`config.mk`:
```
export PLATFORM = asap7
export DESIGN_NAME = rom_loader_flat
export DESIGN_NICKNAME = d
export VERILOG_FILES = /design/src/rtl/rom_loader_pkg.sv /design/src/rtl/rom_loader_if.sv /design/src/rtl/rom_loader_pack.sv /design/src/rtl/rom_loader.sv /design/src/flat_wrapper.sv
export SDC_FILE = /design/constraint.sdc
export NUM_CORES = 1
export LEC_CHECK = 0
export ABC_CLOCK_PERIOD_IN_PS = 700
export BUFFER_PORTS_ARGS = -buffer_cell BUFx2_ASAP7_75t_R
export CAP_MARGIN = 10
export CORE_ASPECT_RATIO = 0.75
export CORE_MARGIN = 1.2
export CORE_UTILIZATION = 30
export CORNER = TC
export CTS_BUF_LIST = BUFx4_ASAP7_75t_R
export DETAILED_ROUTE_END_ITERATION = 8
export PLACE_DENSITY = 0.47
export RECOVER_POWER = 50
export SLEW_MARGIN = 10
export SYNTH_ARGS = -nofsm -noshare
export SYNTH_HDL_FRONTEND = slang
export SYNTH_SLANG_ARGS = --single-unit
```
`constraint.sdc`:
```
# times in ps, capacitances in fF
create_clock -name clk -period 700 [get_ports clk]
set_input_delay 175 -clock clk [delete_from_list [all_inputs] [get_ports clk]]
set_output_delay 175 -clock clk [all_outputs]
set_load 0.5 [all_outputs]
```
`src/rtl/rom_loader_pkg.sv`:
```
// Shared types and widths for the boot-time ROM loader.
// Optional checksum support is enabled by defining ROM_LOADER_CHKSUM_EN.
package rom_loader_pkg;

    localparam int INST_ADDR_W = 32;
    localparam int DATA_W      = 32;
    localparam int COUNT_W     = 16;

    typedef enum logic [3:0] {
        RL_IDLE,
        RL_LEN0,
        RL_LEN1,
        RL_DATA,
        RL_WRITE,
        RL_FIN,
        RL_CHK,
        RL_DONE,
        RL_ERR
    } rl_state_e;

    // The loader is ready for a stream byte only in the states that consume one.
    function automatic logic rl_accepts_byte(input rl_state_e s);
        return (s == RL_LEN0) || (s == RL_LEN1) || (s == RL_DATA) || (s == RL_CHK);
    endfunction

endpackage

```
`src/rtl/rom_loader_if.sv`:
```
// Byte-stream and ROM write-port signals for the loader.
// The loader uses the slave modport; the byte source / ROM side uses master.
import rom_loader_pkg::*;

interface rom_loader_if;
    logic [7:0]             byte_i;
    logic                   byte_valid_i;
    logic                   byte_ready_o;
    logic [INST_ADDR_W-1:0] waddr_o;
    logic [DATA_W-1:0]      wdata_o;
    logic                   winst_en_o;

    modport slave (
        input  byte_i, byte_valid_i,
        output byte_ready_o, waddr_o, wdata_o, winst_en_o
    );

    modport master (
        output byte_i, byte_valid_i,
        input  byte_ready_o, waddr_o, wdata_o, winst_en_o
    );
endinterface

```
`src/rtl/rom_loader_pack.sv`:
```
// 8-to-32 little-endian byte assembler. The first byte loaded ends up in
// word_o[7:0]; word_valid_o pulses in the cycle the fourth byte is loaded.
import rom_loader_pkg::*;

module rom_loader_pack (
    input  logic              clk,
    input  logic              rst_n,
    input  logic              clear_i,
    input  logic              load_i,
    input  logic [7:0]        byte_i,
    output logic [DATA_W-1:0] word_o,
    output logic              word_valid_o
);

    logic [1:0]        idx_q, idx_d;
    logic [DATA_W-1:0] word_q, word_d;

    // Next-state: shift new bytes in from the top so byte 0 lands in the low lane.
    always_comb begin
        idx_d  = idx_q;
        word_d = word_q;
        if (clear_i) begin
            idx_d  = 2'd0;
            word_d = '0;
        end else if (load_i) begin
            idx_d  = idx_q + 2'd1;
            word_d = {byte_i, word_q[DATA_W-1:8]};
        end
    end

    // Byte index and assembly register.
    always_ff @(posedge clk or negedge rst_n) begin
        if (!rst_n) begin
            idx_q  <= 2'd0;
            word_q <= '0;
        end else begin
            idx_q  <= idx_d;
            word_q <= word_d;
        end
    end

    assign word_o       = word_q;
    assign word_valid_o = load_i && (idx_q == 2'd3);

endmodule

```
`src/rtl/rom_loader.sv`:
```
// Boot-time loader: reads a length header and a little-endian word image from a
// byte stream, writes it to consecutive ROM word addresses and releases the core
// reset when done. Define ROM_LOADER_CHKSUM_EN to require a trailing XOR byte.
import rom_loader_pkg::*;

module rom_loader #(
    parameter logic [INST_ADDR_W-1:0] BASE_ADDR = 32'h0000_0000,
    parameter int                     MAX_WORDS = 1024
) (
    input  logic         clk,
    input  logic         rst_n,
    input  logic         start_i,
    rom_loader_if.slave  bus,
    output logic         busy_o,
    output logic         done_o,
    output logic         err_o,
    output logic         cpu_rst_n_o
);

    rl_state_e              state_q;
    logic [7:0]             len_lo_q;
    logic [COUNT_W-1:0]     rem_q;
    logic [INST_ADDR_W-1:0] waddr_q;
    logic                   busy_q;
    logic                   done_q;
    logic                   err_q;
    logic                   cpu_rst_n_q;
`ifdef ROM_LOADER_CHKSUM_EN
    logic [7:0]             chk_q;
`endif

    logic                   ready;
    logic                   accept;
    logic                   start_ok;
    logic [COUNT_W-1:0]     len_full;
    logic [DATA_W-1:0]      word;
    logic                   word_valid;

    assign ready    = rl_accepts_byte(state_q);
    assign accept   = bus.byte_valid_i && ready;
    assign start_ok = start_i && ((state_q == RL_IDLE) || (state_q == RL_DONE) || (state_q == RL_ERR));
    assign len_full = {bus.byte_i, len_lo_q};

    rom_loader_pack u_pack (
        .clk          (clk),
        .rst_n        (rst_n),
        .clear_i      (start_ok),
        .load_i       (accept && (state_q == RL_DATA)),
        .byte_i       (bus.byte_i),
        .word_o       (word),
        .word_valid_o (word_valid)
    );

    // Load sequencer with its address, word-count and status registers.
    always_ff @(posedge clk or negedge rst_n) begin
        if (!rst_n) begin
            state_q     <= RL_IDLE;
            len_lo_q    <= 8'd0;
            rem_q       <= '0;
            waddr_q     <= BASE_ADDR;
            busy_q      <= 1'b0;
            done_q      <= 1'b0;
            err_q       <= 1'b0;
            cpu_rst_n_q <= 1'b0;
`ifdef ROM_LOADER_CHKSUM_EN
            chk_q       <= 8'd0;
`endif
        end else begin
            case (state_q)
                RL_IDLE, RL_DONE, RL_ERR: begin
                    if (start_ok) begin
                        state_q     <= RL_LEN0;
                        busy_q      <= 1'b1;
                        done_q      <= 1'b0;
                        err_q       <= 1'b0;
                        cpu_rst_n_q <= 1'b0;
                        waddr_q     <= BASE_ADDR;
`ifdef ROM_LOADER_CHKSUM_EN
                        chk_q       <= 8'd0;
`endif
                    end
                end
                RL_LEN0: begin
                    if (accept) begin
                        len_lo_q <= bus.byte_i;
                        state_q  <= RL_LEN1;
                    end
                end
                RL_LEN1: begin
                    if (accept) begin
                        if (len_full == '0) begin
                            state_q <= RL_FIN;
                        end else if (32'(len_full) > 32'(MAX_WORDS)) begin
                            state_q <= RL_ERR;
                            busy_q  <= 1'b0;
                            err_q   <= 1'b1;
                        end else begin
                            rem_q   <= len_full;
                            state_q <= RL_DATA;
                        end
                    end
                end
                RL_DATA: begin
`ifdef ROM_LOADER_CHKSUM_EN
                    if (accept) begin
                        chk_q <= chk_q ^ bus.byte_i;
                    end
`endif
                    if (word_valid) begin
                        state_q <= RL_WRITE;
                    end
                end
                RL_WRITE: begin
                    waddr_q <= waddr_q + 32'd4;
                    rem_q   <= rem_q - 1'b1;
                    state_q <= (rem_q == 1) ? RL_FIN : RL_DATA;
                end
                RL_FIN: begin
`ifdef ROM_LOADER_CHKSUM_EN
                    state_q     <= RL_CHK;
`else
                    state_q     <= RL_DONE;
                    busy_q      <= 1'b0;
                    done_q      <= 1'b1;
                    cpu_rst_n_q <= 1'b1;
`endif
                end
`ifdef ROM_LOADER_CHKSUM_EN
                RL_CHK: begin
                    if (accept) begin
                        busy_q <= 1'b0;
                        if (bus.byte_i == chk_q) begin
                            state_q     <= RL_DONE;
                            done_q      <= 1'b1;
                            cpu_rst_n_q <= 1'b1;
                        end else begin
                            state_q <= RL_ERR;
                            err_q   <= 1'b1;
                        end
                    end
                end
`endif
                default: begin
                    state_q <= RL_IDLE;
                    busy_q  <= 1'b0;
                end
            endcase
        end
    end

    assign bus.byte_ready_o = ready;
    assign bus.winst_en_o   = (state_q == RL_WRITE);
    assign bus.waddr_o      = waddr_q;
    assign bus.wdata_o      = word;
    assign busy_o           = busy_q;
    assign done_o           = done_q;
    assign err_o            = err_q;
    assign cpu_rst_n_o      = cpu_rst_n_q;

endmodule
```
`src/flat_wrapper.sv`:
```
// flat-port wrapper written by rule: the top's interface ports become plain ports
module rom_loader_flat 
#(
    parameter logic [INST_ADDR_W-1:0] BASE_ADDR = 32'h0000_0000,
    parameter int                     MAX_WORDS = 1024
)
  (clk, rst_n, start_i, busy_o, done_o, err_o, cpu_rst_n_o, bus_byte_i, bus_byte_valid_i, bus_byte_ready_o, bus_waddr_o, bus_wdata_o, bus_winst_en_o);
  rom_loader_if bus_i ();
  input  logic clk;
  input  logic rst_n;
  input  logic start_i;
  output logic busy_o;
  output logic done_o;
  output logic err_o;
  output logic cpu_rst_n_o;
  input wire logic [$bits(bus_i.byte_i)-1:0] bus_byte_i;
  input wire logic [$bits(bus_i.byte_valid_i)-1:0] bus_byte_valid_i;
  output wire logic [$bits(bus_i.byte_ready_o)-1:0] bus_byte_ready_o;
  output wire logic [$bits(bus_i.waddr_o)-1:0] bus_waddr_o;
  output wire logic [$bits(bus_i.wdata_o)-1:0] bus_wdata_o;
  output wire logic [$bits(bus_i.winst_en_o)-1:0] bus_winst_en_o;
  assign bus_i.byte_i = bus_byte_i;
  assign bus_i.byte_valid_i = bus_byte_valid_i;
  assign bus_byte_ready_o = bus_i.byte_ready_o;
  assign bus_waddr_o = bus_i.waddr_o;
  assign bus_wdata_o = bus_i.wdata_o;
  assign bus_winst_en_o = bus_i.winst_en_o;
  rom_loader #(.BASE_ADDR(BASE_ADDR), .MAX_WORDS(MAX_WORDS)) u_core (.clk(clk), .rst_n(rst_n), .start_i(start_i), .bus(bus_i), .busy_o(busy_o), .done_o(done_o), .err_o(err_o), .cpu_rst_n_o(cpu_rst_n_o));
endmodule
```
==> flow_metrics.env, run 1 <==
export IMPL_outcome="finished clean"
export IMPL_cpMaxStageDelayCell="DFFASRHQNx1"
export IMPL_hold_viol_final=0
export IMPL_cts_made_buffers=9
export IMPL_placed_area_sq_um=86.1
export IMPL_drt_iter0_drc=121
export IMPL_io_buffers=79
export IMPL_critPathRequiredTime_ps=525
export IMPL_grt_pass1_wl_um=2670
export IMPL_arrival_ps=370
export IMPL_crit_path_end_kind="output port"
export IMPL_design_area_sq_um=88.4
export IMPL_coreArea_sq_um=246
export IMPL_areaGrowthSynthToFinish_pct=17.6
export IMPL_rows=50
export IMPL_finalNetCount=711
export IMPL_cap_violations=0
export IMPL_routed_wl_um=1680
export IMPL_fin_hold_ws_ps=55.8
export IMPL_drv_slew=0
export IMPL_dr_pass1_iters=3
export IMPL_criticalPathCategory="flip-flop to output port"
export IMPL_dieArea_sq_um=333
export IMPL_postSynth_asyncResetShare_pct=100
export IMPL_cts_hold_buffers=0
export IMPL_antenna_cells=0
export IMPL_r2r_slack_ps=263
export IMPL_wl_per_cell_um=2.09
export IMPL_clock_latency_ps=70
export IMPL_grt_max_degree=51
export IMPL_hp_class="flip-flop to flip-flop"
export IMPL_hp_start="u_core.u_pack.word_o[6]"
export IMPL_grt_busiest_layer="M2"
export IMPL_min_period_over_period_pct=77.9
export IMPL_grt_pass1_vias=5042
export IMPL_whs_path_depth=1
export IMPL_gp_congestion=0.525
export IMPL_grt_setup_unrepaired="false"
export IMPL_crit_buf_inv=2
export IMPL_tritoncts="built"
export IMPL_ir_worst_vdd_v=0.00186
export IMPL_synth_area_leaders="DFFASRHQNx1, OAI22x1, AO21x1"
export IMPL_cts_resized=0
export IMPL_skew_ps=6.33
export IMPL_vias_per_cell=6.92
export IMPL_globalRoutem2Util_pct=14.9
export IMPL_grt_overflow=0
export IMPL_rr_startpoint="u_core.state_q[1]"
export IMPL_cts_num_sinks=95
export IMPL_netlist_top_cells_count="INVx1, DFFASRHQNx1, AO21x1"
export IMPL_die_x_um=20.7
export IMPL_initial_core_util_pct=30.6
export IMPL_finalSetupViolations=0
export IMPL_crit_chain="NAND2x1 -> OR3x1 -> INVx1 -> BUFx2"
export IMPL_max_freq_ghz=1.83
export IMPL_totalNegativeSetupSlack_ps=0
export IMPL_boundaryPins=82
export IMPL_clk_pin_slew_ps=35
export IMPL_critPathMaxFanout=21
export IMPL_yosysMostFrequentCell="INVx1"
export IMPL_synthCells=539
export IMPL_yosysWarnings=1
export IMPL_dp_hpwl_um=1180
export IMPL_htree_num_levels=3
export IMPL_yosysSeqAreaShare_pct=47.9
export IMPL_use_m4_pct=2.17
export IMPL_synth_top_area_share_pct=47.9
export IMPL_synth_area_sq_um=75.1
export IMPL_ys_ff_latch=95
export IMPL_leakage_nw=60.5
export IMPL_synth_main_ff_cell="DFFASRHQNx1"
export IMPL_drc=0
export IMPL_slowest_delay_ps=111
export IMPL_fin_crit_ps=545
export IMPL_postCtsSetupBuffers=0
export IMPL_yosysUniqueCellTypes=35
export IMPL_drive_above_1_share_pct=23.2
export IMPL_tightest_slew_ps=231
export IMPL_gr_usage_m3_pct=11.5
export IMPL_via_count=5563
export IMPL_startpoint_type="flip-flop"
export IMPL_ff2ff_path_depth=6
export IMPL_finalNonFillerCells=804
export IMPL_r2r_end="u_core.rem_q[12]"
export IMPL_power_density_nw_per_um2=6160
export IMPL_fp_dieH_um=16.1
export IMPL_ant_nets=0
export IMPL_syn_area_per_cell_sq_um=0.139
export IMPL_fillCellCount=1221
export IMPL_grt_use_total_pct=6.14
export IMPL_clockBufferDepth=2
export IMPL_place_inst=788
export IMPL_synth_area_leader_cell="DFFASRHQNx1"
export IMPL_critPathTopFamily="buffers and inverters"
export IMPL_min_to="u_core.u_pack.word_o[6]"
export IMPL_slew_headroom_pct=27.9
export IMPL_cts_root_buf="BUFx4"
[routing by layer]
layer	share of wire (%)	wire length (um)	vias to the layer above
M1	-	-	2053
M7	0	0	-
M5	2.9	48	0
M3	46	777	261
M4	6.7	113	60
M2	44	741	3189
M6	0	0	0
[registers in the layout, summed over array words and instances (netlist names)]
register              flops
u_core.err_o              1
u_core.done_o             1
u_core.state_q            4
u_core.u_pack.idx_q       2
u_core.bus.waddr_o       30
u_core.len_lo_q           8
u_core.busy_o             1
u_core.rem_q             16
u_core.u_pack.word_o     32
[report_power, final]
group	internal, mW	switching (mW)	leakage (nW)
Combinational	0.0980	0.119	43.9
Clock	0.0315	0.0671	2.22
Sequential	0.174	0.0541	14.3
Total	0.304	0.240	60.5
[layout make-up]
class                   instances  area (sq um)  share of cell area [%]
clock buffers                   9         0.919                    1.04
clock inverters                 7          1.46                    1.65
inverters                     105          4.59                    5.20
multi-input cells             308          32.2                    36.4
flip-flops and latches         95          36.0                    40.8
well taps                     100          2.92                    3.30
tie cells                      97          4.24                    4.80
repair buffers                 83          6.07                    6.86
[worst max-delay path by stage]
stage | start | end | slack [ps] | cells after the start
finish | u_core.state_q[1] | bus_winst_en_o | 155 | 4
global route | u_core.state_q[1] | bus_winst_en_o | 138 | 4
CTS | u_core.state_q[1] | bus_winst_en_o | 151 | 4
detailed placement | bus_byte_i[4] | u_core.rem_q[12] | 190 | 7
global placement | bus_byte_i[4] | u_core.rem_q[12] | 195 | 7
floorplan | bus_byte_i[7] | u_core.rem_q[10] | 287 | 7
[cell usage in the layout (no fill, tap or decap), drive strengths merged, types with 5 or more instances in the layout]
cell | synthesis | routed
OA211 | 12 | 12
AND4 | 7 | 7
AND2 | 13 | 13
OR2 | 17 | 17
OR4 | 11 | 11
AO21 | 56 | 56
OAI21 | 8 | 8
BUF | 29 | 92
OA21 | 17 | 17
DFFASRHQN | 95 | 95
NOR2 | 22 | 22
OR5 | 7 | 7
OR3 | 19 | 19
TIEHI | 1 | 95
NAND2 | 17 | 17
AND3 | 27 | 27
OAI22 | 35 | 35
INV | 105 | 109
AO32 | 5 | 5
AOI21 | 14 | 14
[worst reg2reg max path: stages (launching register included)]
cell and delay (ps):
DFFASRHQNx1 110, INVx1 49, AND2x2 32, AND3x1 41, AOI22x1 85, OA211x2 89
AOI21x1 14
[kinds of logic (layout without fill, tap and decap cells)]
group / count (synthesis) / in the layout / share of synthesized area, %
AO/OA/AOI/OAI: 158 / 158 / 23.9
XOR/XNOR: 1 / 1 / 0.213
buffers and inverters: 134 / 204 / 9.14
flip-flops: 95 / 95 / 47.9
other: 2 / 97 / 0.116
AND/OR/NAND/NOR: 149 / 149 / 18.7
[metrics by stage]
step / utilization [%] / setup slack [ps] / total power [mW]
final: 36.0 / 155 / 0.544
after global routing: 36.0 / 138 / 0.569
after CTS: 36.0 / 151 / 0.549
after detailed placement: 35.0 / 190 / 0.451
after global placement: 35.0 / 195 / 0.449
after floorplan: - / 287 / 0.402
Power figures use the tool's default switching activity.
==> inputs of run 2 (changes only) <==
Settings changed: ABC_CLOCK_PERIOD_IN_PS 700 to 570.
Clock period 700 ps to 570 ps, I/O delays scaled along.
==> flow_metrics.env, run 2 (same netlist as run 1, synthesis figures left out) <==
export IMPL_hp_class="flip-flop to flip-flop"
export IMPL_clockBufferDepth=2
export IMPL_ir_worst_vdd_v=0.00232
export IMPL_slowest_delay_ps=108
export IMPL_fin_crit_ps=470
export IMPL_totalNegativeSetupSlack_ps=0
export IMPL_highest_layer="M5"
export IMPL_arrival_ps=327
export IMPL_tritoncts="built"
export IMPL_dr_wl_m4_um=107
export IMPL_dp_hpwl_um=1170
export IMPL_die_x_um=20.7
export IMPL_dr_wl_m3_um=780
export IMPL_crit_path_end_kind="output port"
export IMPL_drt_iter0_drc=184
export IMPL_cts_root_buf="BUFx4"
export IMPL_wl_m2_um=751
export IMPL_finalNonFillerCells=806
export IMPL_layout_commonest_cell="INVx1"
export IMPL_drc=0
export IMPL_design_area_sq_um=88.3
export IMPL_drive_above_1_share_pct=23.4
export IMPL_drv_slew=0
export IMPL_grt_setup_unrepaired="false"
export IMPL_final_cell_mix="INVx1, DFFASRHQNx1, TIEHIx1, BUFx2, AO21x1"
export IMPL_startpoint_type="flip-flop"
export IMPL_boundaryPins=82
export IMPL_place_inst=790
export IMPL_max_freq_ghz=2.13
export IMPL_finalSetupViolations=0
export IMPL_fp_dieH_um=16.1
export IMPL_coreArea_sq_um=246
export IMPL_critPathRequiredTime_ps=428
export IMPL_outcome="finished clean"
export IMPL_crit_chain="NAND2x1 -> OR3x1 -> INVx1 -> BUFx3 -> BUFx2"
export IMPL_dieArea_sq_um=333
export IMPL_leakage_nw=60.8
export IMPL_vias_per_cell=6.86
export IMPL_clock_latency_ps=69
export IMPL_placed_area_sq_um=86.3
export IMPL_io_buffers=79
export IMPL_min_period_over_period_pct=82.5
export IMPL_cpMaxStageDelayCell="DFFASRHQNx1"
export IMPL_clk_pin_slew_ps=35
export IMPL_cap_violations=0
export IMPL_cts_resized=0
export IMPL_criticalPathCategory="flip-flop to output port"
export IMPL_ff2ff_path_depth=7
export IMPL_htree_num_levels=3
export IMPL_skew_ps=5.91
export IMPL_cts_made_buffers=9
export IMPL_whs_path_depth=1
export IMPL_grt_use_total_pct=6.16
export IMPL_slew_headroom_pct=20.5
export IMPL_postCtsSetupBuffers=0
export IMPL_hold_viol_final=0
export IMPL_wl_per_cell_um=2.11
export IMPL_gp_congestion=0.538
export IMPL_tightest_slew_ps=254
export IMPL_grt_overflow=0
export IMPL_power_density_nw_per_um2=7540
export IMPL_antenna_cells=0
export IMPL_dr_pass1_iters=3
export IMPL_grt_max_degree=56
export IMPL_cts_num_sinks=95
export IMPL_finalNetCount=713
export IMPL_routed_wl_um=1700
export IMPL_largest_reg_flops=32
export IMPL_grt_pass1_wl_um=2670
export IMPL_grt_pass1_vias=5002
export IMPL_via_count=5533
export IMPL_ant_nets=0
export IMPL_cts_hold_buffers=0
export IMPL_rows=50
export IMPL_areaGrowthSynthToFinish_pct=17.5
export IMPL_critPathMaxFanout=21
export IMPL_initial_core_util_pct=30.6
## run 2: cell types whose count changed in the layout (fill, tap and decap cells not counted)
cell | before | now
INVx6 | 1 | 2
CKINVDCx8 | 1 | 0
INVx4 | 0 | 1
INVx5 | 2 | 0
BUFx3 | 1 | 4
INVx2 | 0 | 1
BUFx2 | 82 | 81
## run 2: final cells by class
type                            count  area [sq um]
Tap cell                          100          2.92
Clock inverter                      7          1.20
Clock buffer                        9         0.919
Timing Repair Buffer               85          6.25
Inverter                          105          4.59
Tie cell                           97          4.24
Sequential cell                    95          36.0
Fill cell                        1235           157
Multi-Input combinational cell    308          32.2
## run 2: worst paths after layout
check | start | end | slack (ps)
setup / recovery | u_core.state_q[1] | bus_winst_en_o | 100
hold / removal | u_core.u_pack.word_o[6] | u_core.u_pack.word_o[6] | 55
setup reg to reg | u_core.state_q[0] | u_core.rem_q[5] | 141
hold reg to reg | u_core.u_pack.word_o[6] | u_core.u_pack.word_o[6] | 55
max in group asynchronous | rst_n | u_core.len_lo_q[4] | 277
min in group asynchronous | rst_n | u_core.bus.waddr_o[30] | 96
## run 2: power by group
part / total, mW / switching, mW / internal, mW
clock: 0.117 / 0.0801 / 0.0372
combinational: 0.268 / 0.147 / 0.121
sequential: 0.280 / 0.0663 / 0.214
total: 0.665 / 0.293 / 0.372
## run 2: per-stage QoR
| stage | utilization, % | power, mW | setup WS [ps] | hold slack, ps |
|---|---|---|---|---|
| final | 35.9 | 0.665 | 100 | 55.4 |
| after global routing | 35.9 | 0.698 | 81.1 | 57.3 |
| after CTS | 36.0 | 0.672 | 93.4 | 56.1 |
| after detailed placement | 35.1 | 0.555 | 97.1 | 57.1 |
| after global placement | 35.1 | 0.553 | 102 | 56.6 |
| after floorplan | - | 0.494 | 189 | 53.8 |
## run 2: metal layers
metal	vias up	global-route usage (%)
M1	2057	-
M2	3162	15.5
M3	256	11.2
M4	58	1.94
M5	0	1.66
M6	0	0
M7	-	0
## run 2: worst max-delay path: cells and delay by family (launching register included)
family / cells / cell delay, ps
buf+inv: 3 / 78
flops: 1 / 108
simple gates: 2 / 71
==> inputs of run 3 (changes only) <==
Settings changed: ABC_AREA from default to 1, ABC_CLOCK_PERIOD_IN_PS 570 to 420, PLACE_DENSITY 0.47 to 0.48.
Clock period 570 ps to 420 ps, I/O delays scaled along.
==> flow_metrics.env, run 3 <==
export IMPL_htree_num_levels=3
export IMPL_postSynth_asyncResetShare_pct=100
export IMPL_ys_ff_latch=95
export IMPL_grt_max_degree=41
export IMPL_place_inst=935
export IMPL_drc=0
export IMPL_synth_top_area_share_pct=40.6
export IMPL_fp_dieH_um=17.3
export IMPL_io_buffers=79
export IMPL_ant_nets=0
export IMPL_tritoncts="built"
export IMPL_syn_area_per_cell_sq_um=0.131
export IMPL_yosysSeqAreaShare_pct=40.6
export IMPL_critPathRequiredTime_ps=315
export IMPL_synth_area_leader_cell="DFFASRHQNx1"
export IMPL_arrival_ps=277
export IMPL_seqCellArea_sq_um=36.0
export IMPL_layout_commonest_cell="INVx1"
export IMPL_synth_main_ff_cell="DFFASRHQNx1"
export IMPL_netSwitchingPower_mw=0.522
export IMPL_dieArea_sq_um=385
export IMPL_yosysWarnings=1
export IMPL_cap_violations=0
export IMPL_clock_latency_ps=70
export IMPL_areaGrowthSynthToFinish_pct=13.7
export IMPL_boundaryPins=82
export IMPL_coreArea_sq_um=289
export IMPL_die_x_um=22.3
export IMPL_post_place_ws_ps=64.3
export IMPL_min_to="u_core.bus.waddr_o[4]"
export IMPL_synthCells=677
export IMPL_skew_ps=5.50
export IMPL_grt_overflow=0
export IMPL_finalNonFillerCells=951
export IMPL_hp_class="flip-flop to flip-flop"
export IMPL_whs_path_depth=1
export IMPL_critPathMaxFanout=12
export IMPL_fin_hold_ws_ps=55.6
export IMPL_crit_path_end_kind="output port"
export IMPL_ff2ff_path_depth=8
export IMPL_tightest_slew_ps=202
export IMPL_drive_above_1_share_pct=20.4
export IMPL_cts_root_buf="BUFx4"
export IMPL_power_density_nw_per_um2=10900
export IMPL_hold_viol_final=0
export IMPL_clk_pin_slew_ps=31
export IMPL_cts_made_buffers=9
export IMPL_grt_setup_unrepaired="false"
export IMPL_vias_per_cell=6.73
export IMPL_r2r_end="u_core.u_pack.word_o[17]"
export IMPL_final_cell_mix="INVx1, DFFASRHQNx1, TIEHIx1, BUFx2, NOR2x1"
export IMPL_p_clk_share_pct=13.4
export IMPL_p_int_mw=0.575
export IMPL_hp_start="u_core.bus.waddr_o[4]"
export IMPL_netlist_top_cells_count="INVx1, DFFASRHQNx1, NOR2x1"
export IMPL_grt_pass1_vias=5616
export IMPL_leakage_nw=70.5
export IMPL_dp_hpwl_um=1470
export IMPL_yosysMostFrequentCell="INVx1"
export IMPL_yosysUniqueCellTypes=38
export IMPL_clockBufferDepth=2
export IMPL_r2r_slack_ps=53
export IMPL_max_freq_ghz=2.62
export IMPL_fillCellCount=1503
export IMPL_rr_startpoint="u_core.state_q[1]"
export IMPL_comb_power_share_pct=51.4
export IMPL_seq_power_share_pct=35.2
export IMPL_antenna_cells=0
export IMPL_cts_hold_buffers=0
export IMPL_cts_num_sinks=95
export IMPL_initial_core_util_pct=30.7
export IMPL_synth_area_sq_um=88.8
export IMPL_routed_wl_um=2030
export IMPL_fin_ws_ps=37.8
export IMPL_drt_iter0_drc=158
export IMPL_criticalPathCategory="flip-flop to output port"
export IMPL_fin_crit_ps=382
export IMPL_min_period_over_period_pct=91.0
export IMPL_finalNetCount=850
export IMPL_via_count=6398
export IMPL_ir_worst_vdd_v=0.00234
export IMPL_startpoint_type="flip-flop"
export IMPL_outcome="finished clean"
export IMPL_synth_area_leaders="DFFASRHQNx1, NOR2x1, OAI21x1"
export IMPL_slew_headroom_pct=36.7
export IMPL_finalSetupViolations=0
export IMPL_power_switching_share_pct=47.6
export IMPL_totalNegativeSetupSlack_ps=0
export IMPL_rows=54
export IMPL_largest_reg_flops=32
export IMPL_wl_per_cell_um=2.13
export IMPL_gp_congestion=0.548
export IMPL_grt_use_total_pct=6.34
export IMPL_dr_pass1_iters=4
export IMPL_drv_slew=0
export IMPL_grt_pass1_wl_um=3110
export IMPL_multi_input_area_sq_um=44.5
## run 3: cell count changes after synthesis, sizes merged, moves of 9 or more
cell,change
NOR2,+60
OAI22,-28
OR3,-9
XOR2,+13
NAND2,+43
OAI21,+39
OA211,-12
AND3,+22
OR2,-15
AO21,+11
## run 3: layout make-up
type                            instances  share of cell area [%]
Tap cell                              108                    3.12
Clock buffer                            9                   0.910
Inverter                              108                    4.78
Timing Repair Buffer                   89                    6.66
Tie cell                               97                    4.20
Multi-Input combinational cell        438                    44.1
Sequential cell                        95                    35.7
Clock inverter                          7                   0.578
## run 3: worst max-delay path by stage
stage                       from         endpoint  slack [ps]  depth (start not counted)
6_report       u_core.state_q[1]   bus_winst_en_o          38                          3
5_1_grt        u_core.state_q[2]   bus_winst_en_o          21                          4
4_1_cts        u_core.state_q[2]   bus_winst_en_o          13                          4
3_5_place_dp       bus_byte_i[3]  u_core.rem_q[5]          64                         10
3_3_place_gp       bus_byte_i[3]  u_core.rem_q[4]          70                         10
2_1_floorplan      bus_byte_i[2]  u_core.rem_q[6]         109                          9
## run 3: through the flow
| step | cell area, sq um | util (%) | total power, mW |
|---|---|---|---|
| 2_1_floorplan | 92.9 | - | 0.875 |
| 3_5_place_dp | 99.6 | 34.5 | 0.962 |
| 6_report | 101 | 34.9 | 1.10 |
| 3_3_place_gp | 99.6 | 34.5 | 0.963 |
| 4_1_cts | 101 | 35.0 | 1.11 |
| 5_1_grt | 101 | 34.9 | 1.15 |
## run 3: timing repair
| action | CTS | global route |
|---|---|---|
| gates resized for setup | 0 | 1 |
| endpoints found under the setup margin | 0 | 1 |
| setup buffers | 0 | 0 |
## run 3: logic make-up (layout without fill, tap and decap cells)
kind of cell           count (synthesis)  in the layout  share of synthesized area (%)
buffers and inverters                142            213                           9.26
AO/OA/AOI/OAI                        162            162                           19.3
AND/OR/NAND/NOR                      262            262                           28.2
flip-flops                            95             95                           40.6
XOR/XNOR                              14             14                           2.53
other                                  2             97                         0.0985
## run 3: routing by layer
| metal | wire length (um) | global-route usage (%) | up-vias |
|---|---|---|---|
| M1 | - | - | 2417 |
| M3 | 929 | 11.6 | 243 |
| M7 | 0 | 0 | - |
| M4 | 92 | 1.52 | 85 |
| M2 | 935 | 16.1 | 3653 |
| M5 | 68 | 1.78 | 0 |
| M6 | 0 | 0 | 0 |
## run 3: power by group through the flow
stage	combinational [mW]	clock (mW)	sequential, mW
floorplan	0.499	0	0.377
global placement	0.568	0	0.395
detailed placement	0.568	0	0.395
CTS	0.570	0.153	0.388
global route	0.599	0.159	0.393
finish	0.564	0.147	0.386
## run 3: critical path, stage by stage, from the launching register on
cell	delay [ps]
DFFASRHQNx1	88
NAND2x1	42
NOR2x2	42
BUFx2	33
